Note: the PDK is modified. The flow below ran on IHP SG13G2 with a modified .lib file, in which the cells' delays, pin capacitances and power were randomly rescaled. The results are therefore not those of the original IHP SG13G2. The other PDK files (.lef, .gds, wire RC) are unchanged.

[config.mk]
export PLATFORM = ihp-sg13g2
export DESIGN_NAME = instr_loader
export DESIGN_NICKNAME = d
export VERILOG_FILES = /design/src/rtl/instr_loader_pkg.sv /design/src/rtl/instr_loader_byte_packer.sv /design/src/rtl/instr_loader.sv
export SDC_FILE = /design/constraint.sdc
export NUM_CORES = 1
export LEC_CHECK = 0
export ABC_AREA = 1
export BUFFER_PORTS_ARGS = -buffer_cell sg13g2_buf_2
export CORE_MARGIN = 17
export CORE_UTILIZATION = 50
export CTS_BUF_LIST = sg13g2_buf_4 sg13g2_buf_8 sg13g2_buf_16
export DETAILED_ROUTE_END_ITERATION = 16
export LIB_FILES = /design/modified/sg13g2_stdcell_typ_1p20V_25C.lib
export PLACE_DENSITY = 0.81
export SETUP_SLACK_MARGIN = 0.15
export SLEW_MARGIN = 20
export SYNTH_ARGS = -nofsm -noshare
export SYNTH_HDL_FRONTEND = slang
export SYNTH_SLANG_ARGS = --single-unit
export TNS_END_PERCENT = 100
[constraint.sdc]
create_clock -name clk_i -period 1.25 [get_ports clk_i]
set_clock_uncertainty 0.15 [all_clocks]
set_input_delay 0.0625 -clock clk_i [delete_from_list [all_inputs] [get_ports clk_i]]
set_output_delay 0.0625 -clock clk_i [all_outputs]
set_load 0.01 [all_outputs]
[src/rtl/instr_loader_pkg.sv]
// -----------------------------------------------------------------------------
// loader_pkg
// Shared definitions for the instruction loader.
// Contents:
//   state_t        - loader FSM states
//   HDR_LEN        - number of header bytes (16-bit word count, MSB first)
//   BYTES_PER_WORD - stream bytes per instruction word (big-endian)
// -----------------------------------------------------------------------------
package loader_pkg;

  typedef enum logic [2:0] {
    S_HDR0 = 3'd0,
    S_HDR1 = 3'd1,
    S_DATA = 3'd2,
    S_CHK  = 3'd3,
    S_DONE = 3'd4,
    S_ERR  = 3'd5
  } state_t;

  localparam int HDR_LEN        = 2;
  localparam int BYTES_PER_WORD = 4;

endpackage

[src/rtl/instr_loader_byte_packer.sv]
// -----------------------------------------------------------------------------
// byte_packer
// Shifts stream bytes MSB-first into a 32-bit word. When the last byte of a
// word is shifted in, the completed word is registered and word_vld pulses
// for one cycle. A byte may be shifted in during the word_vld cycle; it
// starts the next word.
// Ports:
//   clk, rst_n - clock / asynchronous active-low reset
//   clr        - synchronous clear of the byte index
//   shift      - accept din this cycle
//   din        - stream byte
//   last       - the next shifted byte completes a word
//   word       - last completed word (held until the next one completes)
//   word_vld   - one-cycle strobe, word is new this cycle
// -----------------------------------------------------------------------------
module byte_packer
  import loader_pkg::*;
(
  input  logic        clk,
  input  logic        rst_n,
  input  logic        clr,
  input  logic        shift,
  input  logic [7:0]  din,
  output logic        last,
  output logic [31:0] word,
  output logic        word_vld
);

  localparam int IDX_W = $clog2(BYTES_PER_WORD);

  logic [IDX_W-1:0] idx;
  // Holds the bytes of the current word received so far
  logic [23:0]      asm_q;

  assign last = (idx == IDX_W'(BYTES_PER_WORD - 1));

  always_ff @(posedge clk or negedge rst_n) begin
    if (!rst_n) begin
      idx      <= '0;
      asm_q    <= '0;
      word     <= '0;
      word_vld <= 1'b0;
    end else begin
      word_vld <= 1'b0;
      if (clr) begin
        idx <= '0;
      end else if (shift) begin
        asm_q <= {asm_q[15:0], din};
        if (last) begin
          word     <= {asm_q, din};
          word_vld <= 1'b1;
          idx      <= '0;
        end else begin
          idx <= idx + 1'b1;
        end
      end
    end
  end

endmodule

[src/rtl/instr_loader.sv]
// -----------------------------------------------------------------------------
// instr_loader
// Receives a program as a byte stream (16-bit word count, MSB first, then
// count big-endian 32-bit words) and writes the words into instruction
// memory, holding the CPU in reset until the load completes.
// Optional build macro: LOADER_CHECKSUM_EN adds a trailing XOR checksum byte
// covering every stream byte, header included.
// Ports:
//   clk_i, rst_n           - clock / asynchronous active-low reset
//   byte_valid_i/data_i    - byte source; transfer when valid && ready
//   byte_ready_o           - registered; loader accepts a byte this cycle
//   reload_i               - restart pulse, honoured only in DONE or ERR
//   im_we_o/addr_o/wdata_o - instruction memory write port
//   cpu_rst_n_o            - CPU reset, released only in DONE
//   done_o, err_o          - load completed / aborted
// -----------------------------------------------------------------------------
module instr_loader
  import loader_pkg::*;
#(
  parameter int          DEPTH     = 256,
  parameter logic [31:0] BASE_ADDR = 32'h0000_0000
) (
  input  logic        clk_i,
  input  logic        rst_n,
  input  logic        byte_valid_i,
  input  logic [7:0]  byte_data_i,
  output logic        byte_ready_o,
  input  logic        reload_i,
  output logic        im_we_o,
  output logic [31:0] im_addr_o,
  output logic [31:0] im_wdata_o,
  output logic        cpu_rst_n_o,
  output logic        done_o,
  output logic        err_o
);

  localparam int IDX_W = $clog2(DEPTH) + 1;

  state_t           state;
  logic [15:0]      count_q;
  logic [IDX_W-1:0] word_idx;
  // Final word's bytes are all in; waiting for its write cycle
  logic             last_q;
`ifdef LOADER_CHECKSUM_EN
  logic [7:0]       xor_q;
`endif

  logic        accept;
  logic        restart;
  logic        pk_last;
  logic        pk_word_vld;
  logic [15:0] count_full;

  assign accept     = byte_valid_i && byte_ready_o;
  assign restart    = reload_i && ((state == S_DONE) || (state == S_ERR));
  assign count_full = {count_q[15:8], byte_data_i};

  byte_packer u_packer (
    .clk      (clk_i),
    .rst_n    (rst_n),
    .clr      (restart),
    .shift    (accept && (state == S_DATA)),
    .din      (byte_data_i),
    .last     (pk_last),
    .word     (im_wdata_o),
    .word_vld (pk_word_vld)
  );

  // The packer's registered strobe is the write pulse; address is registered
  // alongside it below.
  assign im_we_o = pk_word_vld;

  always_ff @(posedge clk_i or negedge rst_n) begin
    if (!rst_n) begin
      state        <= S_HDR0;
      byte_ready_o <= 1'b0;
      im_addr_o    <= BASE_ADDR;
      cpu_rst_n_o  <= 1'b0;
      done_o       <= 1'b0;
      err_o        <= 1'b0;
      count_q      <= '0;
      word_idx     <= '0;
      last_q       <= 1'b0;
`ifdef LOADER_CHECKSUM_EN
      xor_q        <= '0;
`endif
    end else begin
`ifdef LOADER_CHECKSUM_EN
      if (accept && (state != S_CHK)) begin
        xor_q <= xor_q ^ byte_data_i;
      end
`endif
      case (state)
        S_HDR0: begin
          byte_ready_o <= 1'b1;
          if (accept) begin
            count_q[15:8] <= byte_data_i;
            state         <= S_HDR1;
          end
        end

        S_HDR1: begin
          if (accept) begin
            count_q <= count_full;
            if (count_full == 16'd0) begin
`ifdef LOADER_CHECKSUM_EN
              state        <= S_CHK;
              byte_ready_o <= 1'b1;
`else
              state        <= S_DONE;
              byte_ready_o <= 1'b0;
              done_o       <= 1'b1;
              cpu_rst_n_o  <= 1'b1;
`endif
            end else if (32'(count_full) > 32'(DEPTH)) begin
              state        <= S_ERR;
              byte_ready_o <= 1'b0;
              err_o        <= 1'b1;
            end else begin
              state <= S_DATA;
            end
          end
        end

        S_DATA: begin
          // Final byte of a word: latch its address for the write cycle.
          if (accept && pk_last) begin
            im_addr_o <= BASE_ADDR + (32'(word_idx) << 2);
            word_idx  <= word_idx + 1'b1;
            // Last word: stop accepting so no stray byte is consumed
            if ((32'(word_idx) + 32'd1) == 32'(count_q)) begin
              last_q       <= 1'b1;
              byte_ready_o <= 1'b0;
            end
          end
          if (pk_word_vld && last_q) begin
            last_q <= 1'b0;
`ifdef LOADER_CHECKSUM_EN
            state        <= S_CHK;
            byte_ready_o <= 1'b1;
`else
            state        <= S_DONE;
            byte_ready_o <= 1'b0;
            done_o       <= 1'b1;
            cpu_rst_n_o  <= 1'b1;
`endif
          end
        end

`ifdef LOADER_CHECKSUM_EN
        S_CHK: begin
          if (accept) begin
            byte_ready_o <= 1'b0;
            if (byte_data_i == xor_q) begin
              state       <= S_DONE;
              done_o      <= 1'b1;
              cpu_rst_n_o <= 1'b1;
            end else begin
              state <= S_ERR;
              err_o <= 1'b1;
            end
          end
        end
`endif

        S_DONE, S_ERR: begin
          byte_ready_o <= 1'b0;
          if (restart) begin
            state        <= S_HDR0;
            byte_ready_o <= 1'b1;
            im_addr_o    <= BASE_ADDR;
            cpu_rst_n_o  <= 1'b0;
            done_o       <= 1'b0;
            err_o        <= 1'b0;
            count_q      <= '0;
            word_idx     <= '0;
            last_q       <= 1'b0;
`ifdef LOADER_CHECKSUM_EN
            xor_q        <= '0;
`endif
          end
        end

        default: begin
          state        <= S_HDR0;
          byte_ready_o <= 1'b0;
        end
      endcase
    end
  end

endmodule
[ihp-sg13g2_excerpts/config.mk]
# From ihp-sg13g2/config.mk (excerpt)
# A value set with ?= is a default, which the design's own settings replace.
export DONT_USE_CELLS += \
sg13g2_lgcp_1 \
sg13g2_sighold \
sg13g2_slgcp_1 \
sg13g2_dfrbp_2
export MIN_ROUTING_LAYER    ?= Metal2
export MAX_ROUTING_LAYER    ?= Metal5
[ihp-sg13g2_excerpts/tech.lef]
# From ihp-sg13g2/lef/sg13g2_tech.lef (excerpt)
LAYER Metal1
  TYPE ROUTING ;
  DIRECTION HORIZONTAL ;
  PITCH 0.42 ;
  WIDTH 0.16 ;
END Metal1
LAYER Metal2
  TYPE ROUTING ;
  DIRECTION VERTICAL ;
  PITCH 0.48 ;
  WIDTH 0.20 ;
END Metal2
LAYER Metal3
  TYPE ROUTING ;
  DIRECTION HORIZONTAL ;
  PITCH 0.42 ;
  WIDTH 0.20 ;
END Metal3
LAYER Metal4
  TYPE ROUTING ;
  DIRECTION VERTICAL ;
  PITCH 0.48 ;
  WIDTH 0.20 ;
END Metal4
LAYER Metal5
  TYPE ROUTING ;
  DIRECTION HORIZONTAL ;
  PITCH 0.42 ;
  WIDTH 0.20 ;
END Metal5
# From ihp-sg13g2/lef/sg13g2_stdcell.lef (excerpt)
SITE CoreSite
  CLASS CORE ;
  SIZE 0.48 BY 3.78 ;
END CoreSite
[ihp-sg13g2_excerpts/setRC.tcl]
# From ihp-sg13g2/setRC.tcl (excerpt)
# Resistance in kohm and capacitance in pF, per um of wire. Final timing uses extracted values instead.
set_layer_rc -layer Metal2 -resistance 2.53519E-03 -capacitance 1.69121E-04
set_layer_rc -layer Metal3 -resistance 1.54329E-03 -capacitance 1.82832E-04
set_layer_rc -layer Metal4 -resistance 6.31424E-04 -capacitance 1.66454E-04
set_layer_rc -layer Metal5 -resistance 6.84051E-04 -capacitance 8.57431E-05
set_wire_rc -signal -resistance 2.07259E-03 -capacitance 1.73072E-04
set_wire_rc -clock -resistance 2.48603E-03 -capacitance 1.44812E-04
[ihp-sg13g2_excerpts/modified/cells.lib]
/* modified .lib: these are not the original PDK's values */
/* Excerpt of the modified library that the flow read. Cells: for some kinds of gate, the type with
   the most total area after synthesis of the first run. Some cells of the worst setup path after
   synthesis of the first run are included. Delay tables are given for some arcs of that path, cut
   to the rows and columns near its slews and loads. Of an arc's conditions, only those that set its
   delay on the path are kept. The other tables are samples, cut to their first index points.
   Everything else is left out. */
/* /design/modified/sg13g2_stdcell_typ_1p20V_25C.lib (modified) */
library (sg13g2_stdcell_typ_1p20V_25C) {
  delay_model : table_lookup;
  capacitive_load_unit (1,pf);
  leakage_power_unit : "1pW";
  time_unit : "1ns";
  voltage_unit : "1V";
  nom_voltage : 1.2;
  power_lut_template (POWER_7x7ds1) {
    variable_1 : input_transition_time;
    variable_2 : total_output_net_capacitance;
  }
  lu_table_template (TIMING_DELAY_7x7ds1) {
    variable_1 : input_net_transition;
    variable_2 : total_output_net_capacitance;
  }
  power_lut_template (passive_POWER_7x1ds1) {
    variable_1 : input_transition_time;
  }
  cell (sg13g2_a21oi_1) {
    area : 9.072;
    cell_leakage_power : 222.085;
    pin (Y) {
      direction : "output";
      function : "!((A1*A2)+B1)";
      timing () {
        related_pin : "A1";
        timing_sense : negative_unate;
        timing_type : combinational;
        cell_rise (TIMING_DELAY_7x7ds1) {
          index_1 ("0.0186, 0.0966");
          index_2 ("0.001, 0.0234, 0.039");
          values ( \
            "0.0356518, 0.135814, 0.204239", \
            "0.0552123, 0.160483, 0.22923" \
          );
        }
      }
    }
    pin (A1) {
      direction : "input";
      capacitance : 0.0020796;
    }
    pin (A2) {
      direction : "input";
      capacitance : 0.00210415;
    }
    pin (B1) {
      direction : "input";
      capacitance : 0.00198602;
    }
  }
  cell (sg13g2_buf_1) {
    area : 7.2576;
    cell_leakage_power : 157.753;
    pin (X) {
      direction : "output";
      function : "A";
      timing () {
        related_pin : "A";
        timing_sense : positive_unate;
        timing_type : combinational;
        cell_rise (TIMING_DELAY_7x7ds1) {
          index_1 ("0.0186, 0.0966");
          index_2 ("0.001, 0.0234, 0.039");
          values ( \
            "0.0392637, 0.0910989, 0.125524", \
            "0.0655497, 0.11789, 0.152371" \
          );
        }
      }
    }
    pin (A) {
      direction : "input";
      capacitance : 0.00183335;
    }
  }
  cell (sg13g2_dfrbpq_1) {
    area : 48.9888;
    cell_leakage_power : 750.459;
    pin (Q) {
      direction : "output";
      function : "IQ";
      timing () {
        related_pin : "CLK";
        timing_sense : non_unate;
        timing_type : rising_edge;
        cell_rise (TIMING_DELAY_7x7ds1) {
          index_1 ("0.0186, 0.0966");
          index_2 ("0.001, 0.0234, 0.039");
          values ( \
            "0.109418, 0.155089, 0.18541", \
            "0.135718, 0.181791, 0.212194" \
          );
        }
      }
    }
    pin (CLK) {
      direction : "input";
      capacitance : 0.00271429;
      internal_power () {
        rise_power (passive_POWER_7x1ds1) {
          index_1 ("0.0186, 0.0966");
          values ( \
            "0.0212099, 0.0204682" \
          );
        }
      }
    }
    pin (D) {
      direction : "input";
      capacitance : 0.00139123;
    }
    pin (RESET_B) {
      direction : "input";
      capacitance : 0.00498493;
    }
    ff (IQ,IQN) {
      clear : "RESET_B'";
      clocked_on : "CLK";
      next_state : "D";
    }
  }
  cell (sg13g2_inv_1) {
    area : 5.4432;
    cell_leakage_power : 152.468;
    pin (Y) {
      direction : "output";
      function : "!(A)";
      timing () {
        related_pin : "A";
        timing_sense : negative_unate;
        timing_type : combinational;
        cell_rise (TIMING_DELAY_7x7ds1) {
          index_1 ("0.0186, 0.0966, 0.174");
          index_2 ("0.001, 0.0234");
          values ( \
            "0.0141896, 0.0585789", \
            "0.027485, 0.0878915", \
            "0.0341269, 0.111111" \
          );
        }
      }
    }
    pin (A) {
      direction : "input";
      capacitance : 0.00301082;
    }
  }
  cell (sg13g2_mux2_1) {
    area : 18.144;
    cell_leakage_power : 699.603;
    pin (X) {
      direction : "output";
      function : "(!S*A0)+(S*A1)";
      timing () {
        related_pin : "A0";
        timing_sense : positive_unate;
        timing_type : combinational;
        cell_rise (TIMING_DELAY_7x7ds1) {
          index_1 ("0.0186, 0.0966");
          index_2 ("0.001, 0.0234, 0.039");
          values ( \
            "0.0590995, 0.111927, 0.145133", \
            "0.0856657, 0.138743, 0.172021" \
          );
        }
      }
    }
    pin (A0) {
      direction : "input";
      capacitance : 0.00255811;
    }
    pin (A1) {
      direction : "input";
      capacitance : 0.00265384;
    }
    pin (S) {
      direction : "input";
      capacitance : 0.00464629;
    }
  }
  cell (sg13g2_nand2_1) {
    area : 7.2576;
    cell_leakage_power : 223.425;
    pin (Y) {
      direction : "output";
      function : "!(A*B)";
      timing () {
        related_pin : "A";
        timing_sense : negative_unate;
        timing_type : combinational;
        cell_rise (TIMING_DELAY_7x7ds1) {
          index_1 ("0.0186, 0.0966, 0.174");
          index_2 ("0.001, 0.0234");
          values ( \
            "0.0165841, 0.063408", \
            "0.0319051, 0.0945445", \
            "0.0395509, 0.119215" \
          );
        }
      }
      internal_power () {
        related_pin : "B";
        rise_power (POWER_7x7ds1) {
          index_1 ("0.0186, 0.0966");
          index_2 ("0.001, 0.0234");
          values ( \
            "0.00333758, 0.00359002", \
            "0.00307656, 0.0033571" \
          );
        }
      }
    }
    pin (A) {
      direction : "input";
      capacitance : 0.00288593;
    }
    pin (B) {
      direction : "input";
      capacitance : 0.00297812;
    }
  }
  cell (sg13g2_nand2_2) {
    area : 10.8864;
    pin (Y) {
      direction : "output";
      function : "!(A*B)";
      timing () {
        related_pin : "A";
        timing_sense : negative_unate;
        timing_type : combinational;
        cell_rise (TIMING_DELAY_7x7ds1) {
          index_1 ("0.0186, 0.0966");
          index_2 ("0.001, 0.0468");
          values ( \
            "0.0149247, 0.063286", \
            "0.0284495, 0.094427" \
          );
        }
        cell_fall (TIMING_DELAY_7x7ds1) {
          index_1 ("0.0186, 0.0966");
          index_2 ("0.001, 0.0468");
          values ( \
            "0.0202641, 0.0937955", \
            "0.0355249, 0.124016" \
          );
        }
      }
    }
    pin (A) {
      direction : "input";
      capacitance : 0.00559162;
    }
    pin (B) {
      direction : "input";
      capacitance : 0.00571313;
    }
  }
  cell (sg13g2_nor2_1) {
    area : 7.2576;
    cell_leakage_power : 107.801;
    pin (Y) {
      direction : "output";
      function : "!(A+B)";
    }
    pin (A) {
      direction : "input";
      capacitance : 0.00215888;
    }
    pin (B) {
      direction : "input";
      capacitance : 0.00207253;
    }
  }
  cell (sg13g2_nor2_2) {
    area : 10.8864;
    pin (Y) {
      direction : "output";
      function : "!(A+B)";
      timing () {
        related_pin : "B";
        timing_sense : negative_unate;
        timing_type : combinational;
        cell_rise (TIMING_DELAY_7x7ds1) {
          index_1 ("0.0186, 0.0966, 0.174");
          index_2 ("0.001, 0.0234");
          values ( \
            "0.0332352, 0.106269", \
            "0.0551958, 0.142569", \
            "0.0664962, 0.172926" \
          );
        }
      }
    }
    pin (A) {
      direction : "input";
      capacitance : 0.00412036;
    }
    pin (B) {
      direction : "input";
      capacitance : 0.00397907;
    }
  }
  cell (sg13g2_o21ai_1) {
    area : 9.072;
    cell_leakage_power : 243.149;
    pin (Y) {
      direction : "output";
      function : "!((A1+A2)*B1)";
      timing () {
        related_pin : "A1";
        timing_sense : negative_unate;
        timing_type : combinational;
        cell_rise (TIMING_DELAY_7x7ds1) {
          index_1 ("0.0186, 0.0966");
          index_2 ("0.001, 0.0234");
          values ( \
            "0.0768677, 0.257171", \
            "0.109651, 0.294437" \
          );
        }
      }
      internal_power () {
        related_pin : "B1";
        rise_power (POWER_7x7ds1) {
          index_1 ("0.0186, 0.0966");
          index_2 ("0.001, 0.0234, 0.039");
          values ( \
            "0.00222672, 0.00290197, 0.00289195", \
            "0.00202507, 0.00259164, 0.00264287" \
          );
        }
      }
    }
    pin (A1) {
      direction : "input";
      capacitance : 0.00269724;
    }
    pin (A2) {
      direction : "input";
      capacitance : 0.00267248;
    }
    pin (B1) {
      direction : "input";
      capacitance : 0.0025677;
    }
  }
  cell (sg13g2_or2_1) {
    area : 9.072;
    cell_leakage_power : 147.066;
    pin (X) {
      direction : "output";
      function : "(A+B)";
      timing () {
        related_pin : "A";
        timing_sense : positive_unate;
        timing_type : combinational;
        cell_rise (TIMING_DELAY_7x7ds1) {
          index_1 ("0.0186, 0.0966, 0.174");
          index_2 ("0.001, 0.0234");
          values ( \
            "0.0394567, 0.0856387", \
            "0.0654713, 0.11202", \
            "0.0822479, 0.129405" \
          );
        }
      }
    }
    pin (A) {
      direction : "input";
      capacitance : 0.00187625;
    }
    pin (B) {
      direction : "input";
      capacitance : 0.00174581;
    }
  }
  cell (sg13g2_tielo) {
    area : 7.2576;
    cell_leakage_power : 129.58;
    pin (L_LO) {
      direction : "output";
      function : "0";
    }
  }
  cell (sg13g2_xnor2_1) {
    area : 14.5152;
    cell_leakage_power : 523.923;
    pin (Y) {
      direction : "output";
      function : "!(A^B)";
      timing () {
        related_pin : "B";
        timing_sense : positive_unate;
        timing_type : combinational;
        when : "A";
        cell_rise (TIMING_DELAY_7x7ds1) {
          index_1 ("0.0186, 0.0966, 0.174");
          index_2 ("0.001, 0.0234");
          values ( \
            "0.0537768, 0.106568", \
            "0.0792615, 0.133243", \
            "0.0961264, 0.150814" \
          );
        }
      }
    }
    pin (A) {
      direction : "input";
      capacitance : 0.00460987;
    }
    pin (B) {
      direction : "input";
      capacitance : 0.00417241;
    }
  }
}
The following results are with the modified .lib, not the original.
# The excerpt's cells in the synthesized netlist of the first run
# synth_cell_usage
cell	n	total_area_um2
dfrbpq_1	100	4898.9
nand2_1	82	595.1
o21ai_1	52	471.7
a21oi_1	42	381.0
inv_1	68	370.1
nor2_1	50	362.9
buf_1	37	268.5
xnor2_1	9	130.6
mux2_1	4	72.6
nand2_2	3	32.7
nor2_2	3	32.7
or2_1	1	9.1
tielo	1	7.3
types not in the excerpt (11)	41	413.7
all cells	493	8046.9

# Slew, load and delay along the worst setup path after synthesis of the first run
# OpenSTA, ideal clock, no wires.
# synth_launch
path_kind	register to register
launch_clock_arrival_ns	0.0000
# synth_arcs
cell	pins	edges	in_slew_ns	load_pF	arc_delay_ns
dfrbpq_1	CLK->Q	rise->rise	0.0000	0.0182	0.1382
nand3_1	C->Y	rise->fall	0.0583	0.0197	0.1355
nor2b_2	A->Y	fall->rise	0.1336	0.0071	0.0833
xnor2_1	B->Y	rise->rise	0.0711	0.0070	0.0853
xnor2_1	B->Y	rise->rise	0.0746	0.0031	0.0771
nand3_1	C->Y	rise->fall	0.0513	0.0039	0.0625
nor2_2	B->Y	fall->rise	0.0450	0.0029	0.0473
nand3_1	A->Y	rise->fall	0.0378	0.0055	0.0570
nand2_2	A->Y	fall->rise	0.0529	0.0088	0.0304
nand2_1	A->Y	rise->fall	0.0286	0.0028	0.0299
nand2_1	A->Y	fall->rise	0.0233	0.0057	0.0275
nand2_2	A->Y	rise->fall	0.0294	0.0014	0.0230
# synth_capture
arrival_time_ns	0.7972
required_ns	1.0190
setup_slack_ns	0.2218

The following results are with the modified .lib, not the original.
==> flow_summary.yaml, run 1 <==
outcome:
  status: "finished with violations"
  violations: "max-fanout violations"
clocking:
  cts_buffer_depth: 2
  cts-root-buf: "buf_4"
  cts_max_level: 4
  clk_latency_ps: 320
  cts_num_sinks: 100
  numCtsBuffers: 17
  cts_tree: "built"
  path_clk_slew_ps: 30
timing:
  worst_pin_slew_ps: 219.4
  slew_viol_final: 0
  fin_crit_sh_pct: 90.52
  rsz0062_at_grt: "yes"
  slew_headroom_pct: 91.25
  max_clock_freq_mhz: 883.8
  tns_ps: 0
  fin_ws_ps: 118.5
  fin_crit_ps: 1131
  setup_violations: 0
  drv_fanout: 1
  report.final.hold_viol_count: 0
route:
  wl_per_cell_um: 23.10
  top_layer: "Metal4"
  wirelength_um: 14760
  drc: 0
  wl_metal4_um: 661
  first_iter_violations: 235
  ant_nets: 0
  first_pass_iters: 4
  vias_per_cell: 5.714
  wl_metal2_um: 8045
  metal3_length_um: 6052
  dr_total_vias: 3651
synth:
  yosys.area.top_type_share_pct: 60.88
  ys.flop_type: "dfrbpq_1"
  yosysTopAreaCell: "dfrbpq_1"
  ys_types: 24
  syn_area_per_cell_um2: 16.32
  yosysWarnings: 1
  syn-cell-area_um2: 8047
  syn_inst: 493
  synth.most_common_cell: "dfrbpq_1"
  ys_seq_area_share_pct: 60.88
  ys_seq_elements: 100
  yosys-top-cells-area: "dfrbpq_1 61%, nand2_1 7.4%, o21ai_1 5.9%, a21oi_1 4.7%, inv_1 4.6%"
  netlist_top_cells_count: "100 x dfrbpq_1, 82 x nand2_1, 68 x inv_1"
layout:
  fin_util_pct: 63.30
  final-seq-area_um2: 4906
  multiInputGateArea_um2: 2520
  final_area_um2: 9968
  area.growth.synth_to_final_pct: 23.88
  fill_cells: 758
  layout-drive-gt1-share_pct: 17.06
  final_nets: 641
  antenna_cells: 0
die:
  die_y_um: 160.9
  tap_cells: 0
  core_um2: 15750
  start_util_pct: 51.10
  die_w_um: 160.9
  ios: 81
  die_area_um2: 25880
  num_rows: 33
critical_path:
  cp_max_fo: 4
  crit_path_end_kind: "flip-flop"
  crit_type: "reg -> reg"
  cp.required_ps: 1340
  crit_path_start_kind: "flip-flop"
  arrival_ps: 1220
  r2r.worst_path.cells: 12
power_and_ir_drop:
  powerDensity_nw_per_um2: 1548
  vdd_drop_max_mv: 16.11
  clockPowerShare_pct: 18.3
  p_leak_nw: 893.7
  internal_power_mw: 13.25
  p_sw_share_pct: 14.15
  p_comb_share_pct: 13.1
  seqPwrFrac_pct: 68.6
  power.switching_mw: 2.184
placement:
  dp_hpwl_um: 10790
  placement.io_buffers: 57
  gp_congestion: 0.5092
  post-place-ws_ps: 60.24
  post_dp_cell_area_um2: 8769
grt:
  grt_pass1_vias: 3717
  antenna_found_initial: 0
  grt_pass1_wl_um: 23320
  grt_max_degree: 17
  grt_util_all_layers_pct: 7.730
  grt_overflow: 0
min_path:
  holdCritPathClass: "in -> async"
job:
  maxCapViolations: 0
[what timing repair did]
action / in CTS / in global routing
pin swaps: 1 / 11
hold buffers: 11 / 0
gates resized for setup: 4 / 17
hold endpoints to repair: 80 / 0
setup buffers: 2 / 19
endpoints found under the setup margin: 40 / 43
[layout make-up]
type                       count  area share (%)
clock buffer                  17           7.426
multi-input combinational    285           25.28
clock inverter                12          0.6553
tie                           23           1.675
sequential                   100           49.22
inverter                      68           3.713
timing repair buffer         134           12.03
[cell usage in the layout, fill, tap and decap left out, drive strengths merged]
master       count
a21o             3
a21oi           42
buf            140
dfrbpq         100
dlygate4sd3     11
inv             80
mux2             4
nand2           85
nand2b           1
nand3           21
nand4            6
nor2            53
nor2b            2
nor3             3
nor4             2
o21ai           52
or2              1
tielo           23
xnor2            9
xor2             1
[critical path: stages (launching register included)]
cell and delay, ps:
dfrbpq_2 140, nand3_1 90, buf_2 90, xnor2_1 80
xnor2_1 90, nor2_2 80, nand3_1 70, nor2_2 70
nand3_1 70, nand2_2 40, nand2_1 40, nand2_1 30
nand2_2 30
[registers in the layout, indices dropped and copies added, names as in the netlist]
| register | cells |
|---|---|
| im_addr_o | 9 |
| last_q | 1 |
| state | 3 |
| u_packer.idx | 2 |
| err_o | 1 |
| count_q | 16 |
| byte_ready_o | 1 |
| done_o | 1 |
| u_packer.asm_q | 24 |
| u_packer.word_vld | 1 |
| word_idx | 9 |
| u_packer.word | 32 |
[through the flow]
stage / hold slack [ps] / cells / power, mW
6_report: 45.57 / 639 / 15.43
4_1_cts: 38.63 / 620 / 15.29
3_3_place_gp: 41.21 / 578 / 12.30
5_1_grt: 39.67 / 639 / 15.87
3_5_place_dp: 46.68 / 578 / 12.41
2_1_floorplan: -19.59 / 515 / 11.89
[power groups by stage]
stage                     clock, mW  combinational, mW  sequential, mW
after floorplan                   0               1.32            10.6
after global placement            0               1.70            10.6
after detailed placement          0               1.78            10.6
after CTS                      2.87               1.84            10.6
after global routing           2.98               2.24            10.6
final                          2.83               2.02            10.6
[per-layer routing]
metal / global-route usage, % / vias up
Metal5: 0 / -
Metal3: 11.34 / 126
Metal2: 20.41 / 1634
Metal4: 0.2806 / 0
Metal1: - / 1891
[final timing paths]
path                                 from           end  slack, ps
min in group clk_i         byte_data_i[2]    count_q[2]         50
setup / recovery              word_idx[1]  byte_ready_o        120
hold / removal                      rst_n      state[0]         50
hold reg to reg                     err_o         err_o         50
setup reg to reg              word_idx[1]  byte_ready_o        120
max in group asynchronous           rst_n    count_q[1]        510
[cell families (layout without fill, tap and decap cells)]
| group | Yosys count | after routing | synth area share [%] |
|---|---|---|---|
| compound gates | 97 | 97 | 11.07 |
| xor+xnor | 10 | 10 | 1.804 |
| buf+inv | 107 | 231 | 8.162 |
| flops | 100 | 100 | 60.88 |
| mux | 4 | 4 | 0.9019 |
| other cells | 1 | 23 | 0.09019 |
| simple gates | 174 | 174 | 17.09 |
Power figures use the tool's default switching activity.
==> run 2: changes to the inputs <==
Clock period 1.25 ns to 1.15 ns, I/O delays scaled along.
The following results are with the modified .lib, not the original.
==> flow_summary.yaml, run 2 (synthesized netlist as in run 1, its figures left out) <==
outcome:
  status: "finished with violations"
  violations: "max-fanout violations, negative setup slack"
power_and_ir_drop:
  p_comb_share_pct: 14.8
  internal_power_mw: 14.65
  powerDensity_nw_per_um2: 1682
  vdd_drop_max_mv: 23.41
  clockPowerShare_pct: 18.1
  p_leak_nw: 884.6
  power.switching_mw: 2.526
  seqPwrFrac_pct: 67.1
  p_sw_share_pct: 14.71
layout:
  final_common_cell: "dfrbpq_1"
  area.growth.synth_to_final_pct: 26.90
  largest_reg_flops: 32
  max_flop_register: "u_packer.word"
  antenna_cells: 0
  final_nets: 654
  mostFrequentLayoutCells: "93 x dfrbpq_1, 79 x inv_1, 77 x buf_2"
  reg_top3: "u_packer.word (32), u_packer.asm_q (24), count_q (16)"
  layout-drive-gt1-share_pct: 20.61
  final_area_um2: 10210
grt:
  grt_pass1_vias: 3738
  grt_max_degree: 17
  grt_util_all_layers_pct: 8.188
  antenna_found_initial: 0
  grt_overflow: 0
  grt_pass1_wl_um: 24290
route:
  wl_per_cell_um: 24.46
  wirelength_um: 16020
  dr_total_vias: 3815
  vias_per_cell: 5.824
  first_iter_violations: 238
  ant_nets: 0
  drc: 0
  first_pass_iters: 5
timing:
  slew_viol_final: 0
  fin_crit_ps: 1151
  worst_pin_slew_ps: 217.8
  drv_fanout: 1
  holdWs_ps: 48.01
  rsz0062_at_grt: "yes"
  tns_ps: -0.6466
  report.final.hold_viol_count: 0
  slew_headroom_pct: 91.31
  fin_ws_ps: -0.6466
  setup_violations: 1
  fin_crit_sh_pct: 100.1
  max_clock_freq_mhz: 869.1
die:
  start_util_pct: 51.10
  ios: 81
  core_um2: 15750
  tap_cells: 0
  die_w_um: 160.9
  die_area_um2: 25880
  die_y_um: 160.9
  num_rows: 33
clocking:
  path_clk_slew_ps: 30
  cts_num_sinks: 100
  cts_buffer_depth: 2
  numCtsBuffers: 17
  clk_latency_ps: 310
  cts_tree: "built"
  cts-root-buf: "buf_4"
  cts_max_level: 4
placement:
  post_dp_cell_area_um2: 8833
  dp_hpwl_um: 11460
  post-place-ws_ps: -44.41
  placement.io_buffers: 57
  gp_congestion: 0.5189
critical_path:
  cp.required_ps: 1230
  crit_path_end_kind: "flip-flop"
  crit_type: "reg -> reg"
  cp_max_fo: 4
  crit_path_start_kind: "flip-flop"
  arrival_ps: 1230
min_path:
  holdCritPathClass: "reg -> reg"
job:
  maxCapViolations: 0
==> run 2: changes by cell type in the layout (fill, tap and decap cells not counted), moves of 3 or more <==
cell,delta
buf_8,+3
buf_2,+7
nand2_1,-8
nor2_2,-3
dfrbpq_2,+3
dfrbpq_1,-3
nor2_1,+3
nand2_2,+8
inv_2,+4
==> run 2: critical path, cell delays in order, from the launching register on <==
cell and delay (ps):
dfrbpq_2 140, buf_1 70, xnor2_1 100, xnor2_1 100
nand3_1 80, nor2_1 80, nand3_1 70, nor2_2 70
nand3_1 80, nand2_2 50, nand2_2 40, nand2_2 30
nand2_2 30
==> run 2: path summary, 6_finish.rpt <==
path	start	to	slack, ps	cells after the start
worst max register to register	word_idx[1]	byte_ready_o	-0.6	12
worst max-delay path	word_idx[1]	byte_ready_o	-0.6	12
worst min register to register	u_packer.asm_q[17]	u_packer.word[25]	50	2
min in group asynchronous	rst_n	u_packer.word[21]	140	3
max in group asynchronous	rst_n	count_q[0]	410	5
worst min-delay path	u_packer.asm_q[17]	u_packer.word[25]	50	2
==> run 2: area by class of cell <==
class	instances	area, um^2
fill	703	5536
sequential	100	4912
multi-input combinational	285	2562
timing repair buffer	147	1372
clock buffer	17	740.3
inverter	68	377.4
tie	23	166.9
clock inverter	15	81.65
==> run 2: metal layers <==
metal / global-route usage, % / wire (um) / vias up
Metal5: 0 / 45 / -
Metal4: 0.4560 / 1039 / 6
Metal3: 11.59 / 6461 / 156
Metal2: 22.01 / 8477 / 1729
Metal1: - / - / 1924
==> run 2: timing repair <==
| item | CTS | global route |
|---|---|---|
| gates resized for setup | 18 | 30 |
| setup endpoints to repair | 73 | 66 |
| setup buffers | 16 | 10 |
| endpoints found under the hold margin | 93 | 1 |
| hold buffers | 11 | 1 |
| pin swaps | 12 | 11 |
==> run 2: power by group through the flow <==
| stage | clock network [mW] | registers (mW) | logic [mW] |
|---|---|---|---|
| final | 3.10 | 11.5 | 2.54 |
| after global routing | 3.30 | 11.6 | 2.77 |
| after CTS | 3.16 | 11.5 | 2.17 |
| after detailed placement | 0 | 11.6 | 1.96 |
| after global placement | 0 | 11.5 | 1.88 |
| after floorplan | 0 | 11.5 | 1.44 |
==> run 2: through the flow <==
stage                     cells  power, mW  util (%)
after global routing        655      17.65     64.85
after global placement      585      13.42     56.09
after CTS                   644      16.84     63.50
after floorplan             515      12.93         -
after detailed placement    585      13.53     56.09
final                       655      17.18     64.85
==> run 3: changes to the inputs <==
Settings changed: CORE_UTILIZATION 50 to 45, PLACE_DENSITY 0.81 to 0.75.
The following results are with the modified .lib, not the original.
==> flow_summary.yaml, run 3 (synthesized netlist as in run 1, its figures left out) <==
outcome:
  violations: "negative hold slack, max-fanout violations, negative setup slack"
  status: "finished with violations"
layout:
  area.growth.synth_to_final_pct: 26.36
  antenna_cells: 0
  max_flop_register: "u_packer.word"
  final_area_um2: 10170
  mostFrequentLayoutCells: "96 x dfrbpq_1, 78 x buf_2, 77 x inv_1"
  final_common_cell: "dfrbpq_1"
  fill_cells: 879
  final_nets: 653
  layout-drive-gt1-share_pct: 19.97
  reg_top3: "u_packer.word (32), u_packer.asm_q (24), count_q (16)"
  largest_reg_flops: 32
grt:
  grt_pass1_wl_um: 24110
  metal4_usage_pct: 0.3222
  antenna_found_initial: 0
  grt_util_all_layers_pct: 7.375
  grt_overflow: 0
  metal2_usage_pct: 18.99
  grt_max_degree: 17
  grt-busiest-layer: "Metal2"
  grtUsagemetal3_pct: 11.15
  grt_pass1_vias: 3748
critical_path:
  crit_path_end_kind: "flip-flop"
  cpMostUsedCell: "nand2_2"
  path_buf_inv: 1
  path_delay_family: "simple AND/OR/NAND/NOR gates"
  critPathSlowestCell: "dfrbpq_2"
  slowest_delay_ps: 140
  cp.required_ps: 1230
  worstPathCellList: "nand3_1, nor2b_2, nand4_1, buf_1, nand2_2, xnor2_1, nor2_2, nand3_1, nand2_2, nand2_1, nand2_1, nand2_2"
  crit_type: "reg -> reg"
  crit_path_start_kind: "flip-flop"
  arrival_ps: 1250
  cp_max_fo: 4
power_and_ir_drop:
  vdd_drop_max_mv: 18.96
  p_leak_nw: 1054
  powerDensity_nw_per_um2: 1649
min_path:
  holdCritPathClass: "in -> reg"
die:
  die_y_um: 167.7
  num_rows: 34
  start_util_pct: 46.92
  die_area_um2: 28130
  ios: 81
  die_w_um: 167.7
  core_um2: 17150
  tap_cells: 0
route:
  wirelength_um: 15260
  wl_per_cell_um: 23.45
  drc: 0
  ant_nets: 0
  first_pass_iters: 5
  first_iter_violations: 244
  vias_per_cell: 5.654
  dr_total_vias: 3681
timing:
  report.final.hold_viol_count: 15
  setup_violations: 2
  fin_crit_ps: 1167
  fin_crit_sh_pct: 101.5
  tns_ps: -26.51
  rsz0062_at_grt: "yes"
  slew_viol_final: 0
  drv_fanout: 1
  max_clock_freq_mhz: 856.8
  slew_headroom_pct: 91.31
  holdWs_ps: -110.5
  fin_ws_ps: -17.12
  worst_pin_slew_ps: 217.9
placement:
  placement.io_buffers: 57
  gp_congestion: 0.5292
  post_dp_cell_area_um2: 8892
  dp_hpwl_um: 11440
clocking:
  hold_buffers: 10
  cts_tree: "built"
  clk_latency_ps: 320
  cts-root-buf: "buf_4"
  path_clk_slew_ps: 30
  numCtsBuffers: 17
  cts_num_sinks: 100
  cts_max_level: 4
  cts_buffer_depth: 2
job:
  maxCapViolations: 0
## run 3: cell count changes in the layout (fill, tap and decap cells not counted), moves of 3 or more
cell | before | now
dfrbpq_2 | 7 | 4
nand2_2 | 14 | 10
nand2_1 | 71 | 75
dfrbpq_1 | 93 | 96
## run 3: layer usage
metal | up-vias | routed length [um]
Metal1 | 1918 | -
Metal2 | 1662 | 8156
Metal3 | 101 | 6476
Metal4 | 0 | 631
Metal5 | - | 0
## run 3: worst paths after layout
path | start | to | slack (ps) | depth (start not counted)
setup / recovery | word_idx[1] | byte_ready_o | -20 | 12
max in group asynchronous | rst_n | u_packer.asm_q[1] | 430 | 4
min in group asynchronous | rst_n | word_idx[1] | 140 | 3
setup reg to reg | word_idx[1] | byte_ready_o | -20 | 12
hold reg to reg | err_o | err_o | 50 | 2
hold / removal | byte_valid_i | word_idx[3] | -110 | 7
## run 3: worst reg2reg max path, stage by stage, from the launching register on
cell,delay (ps)
dfrbpq_2,140
nand3_1,120
nor2b_2,110
nand4_1,110
buf_1,90
nand2_2,30
xnor2_1,50
nor2_2,60
nand3_1,100
nand2_2,40
nand2_1,30
nand2_1,30
nand2_2,30
## run 3: power breakdown
group | internal, mW | switching, mW | total [mW]
logic | 1.09 | 1.11 | 2.19
clock network | 2.12 | 0.959 | 3.08
registers | 11.2 | 0.248 | 11.5
total | 14.5 | 2.31 | 16.8
## run 3: timing repair
item | in CTS | in global routing
endpoints found under the hold margin | 70 | 7
gates resized for setup | 4 | 43
pin swaps | 6 | 16
endpoints found under the setup margin | 72 | 69
setup buffers | 6 | 12
## run 3: through the flow
stage	utilization [%]	hold WS, ps	setup WS, ps	cells	total power, mW
finish	59.29	-110.5	-17.12	651	16.77
global route	59.29	-117.7	-109.7	651	17.25
CTS	57.82	-81.07	26.58	639	16.60
detailed placement	51.85	46.90	-17.92	594	13.49
global placement	51.85	43.43	34.67	594	13.40
floorplan	-	-24.59	144.6	515	12.93
## run 3: layout make-up
| type | instances | area (um^2) | share of cell area (%) |
|---|---|---|---|
| Multi-Input combinational cell | 285 | 2549 | 25.07 |
| Clock inverter | 12 | 65.32 | 0.6424 |
| Sequential cell | 100 | 4906 | 48.25 |
| Clock buffer | 17 | 740.3 | 7.281 |
| Timing Repair Buffer | 146 | 1364 | 13.42 |
| Tie cell | 23 | 166.9 | 1.642 |
| Inverter | 68 | 375.6 | 3.694 |
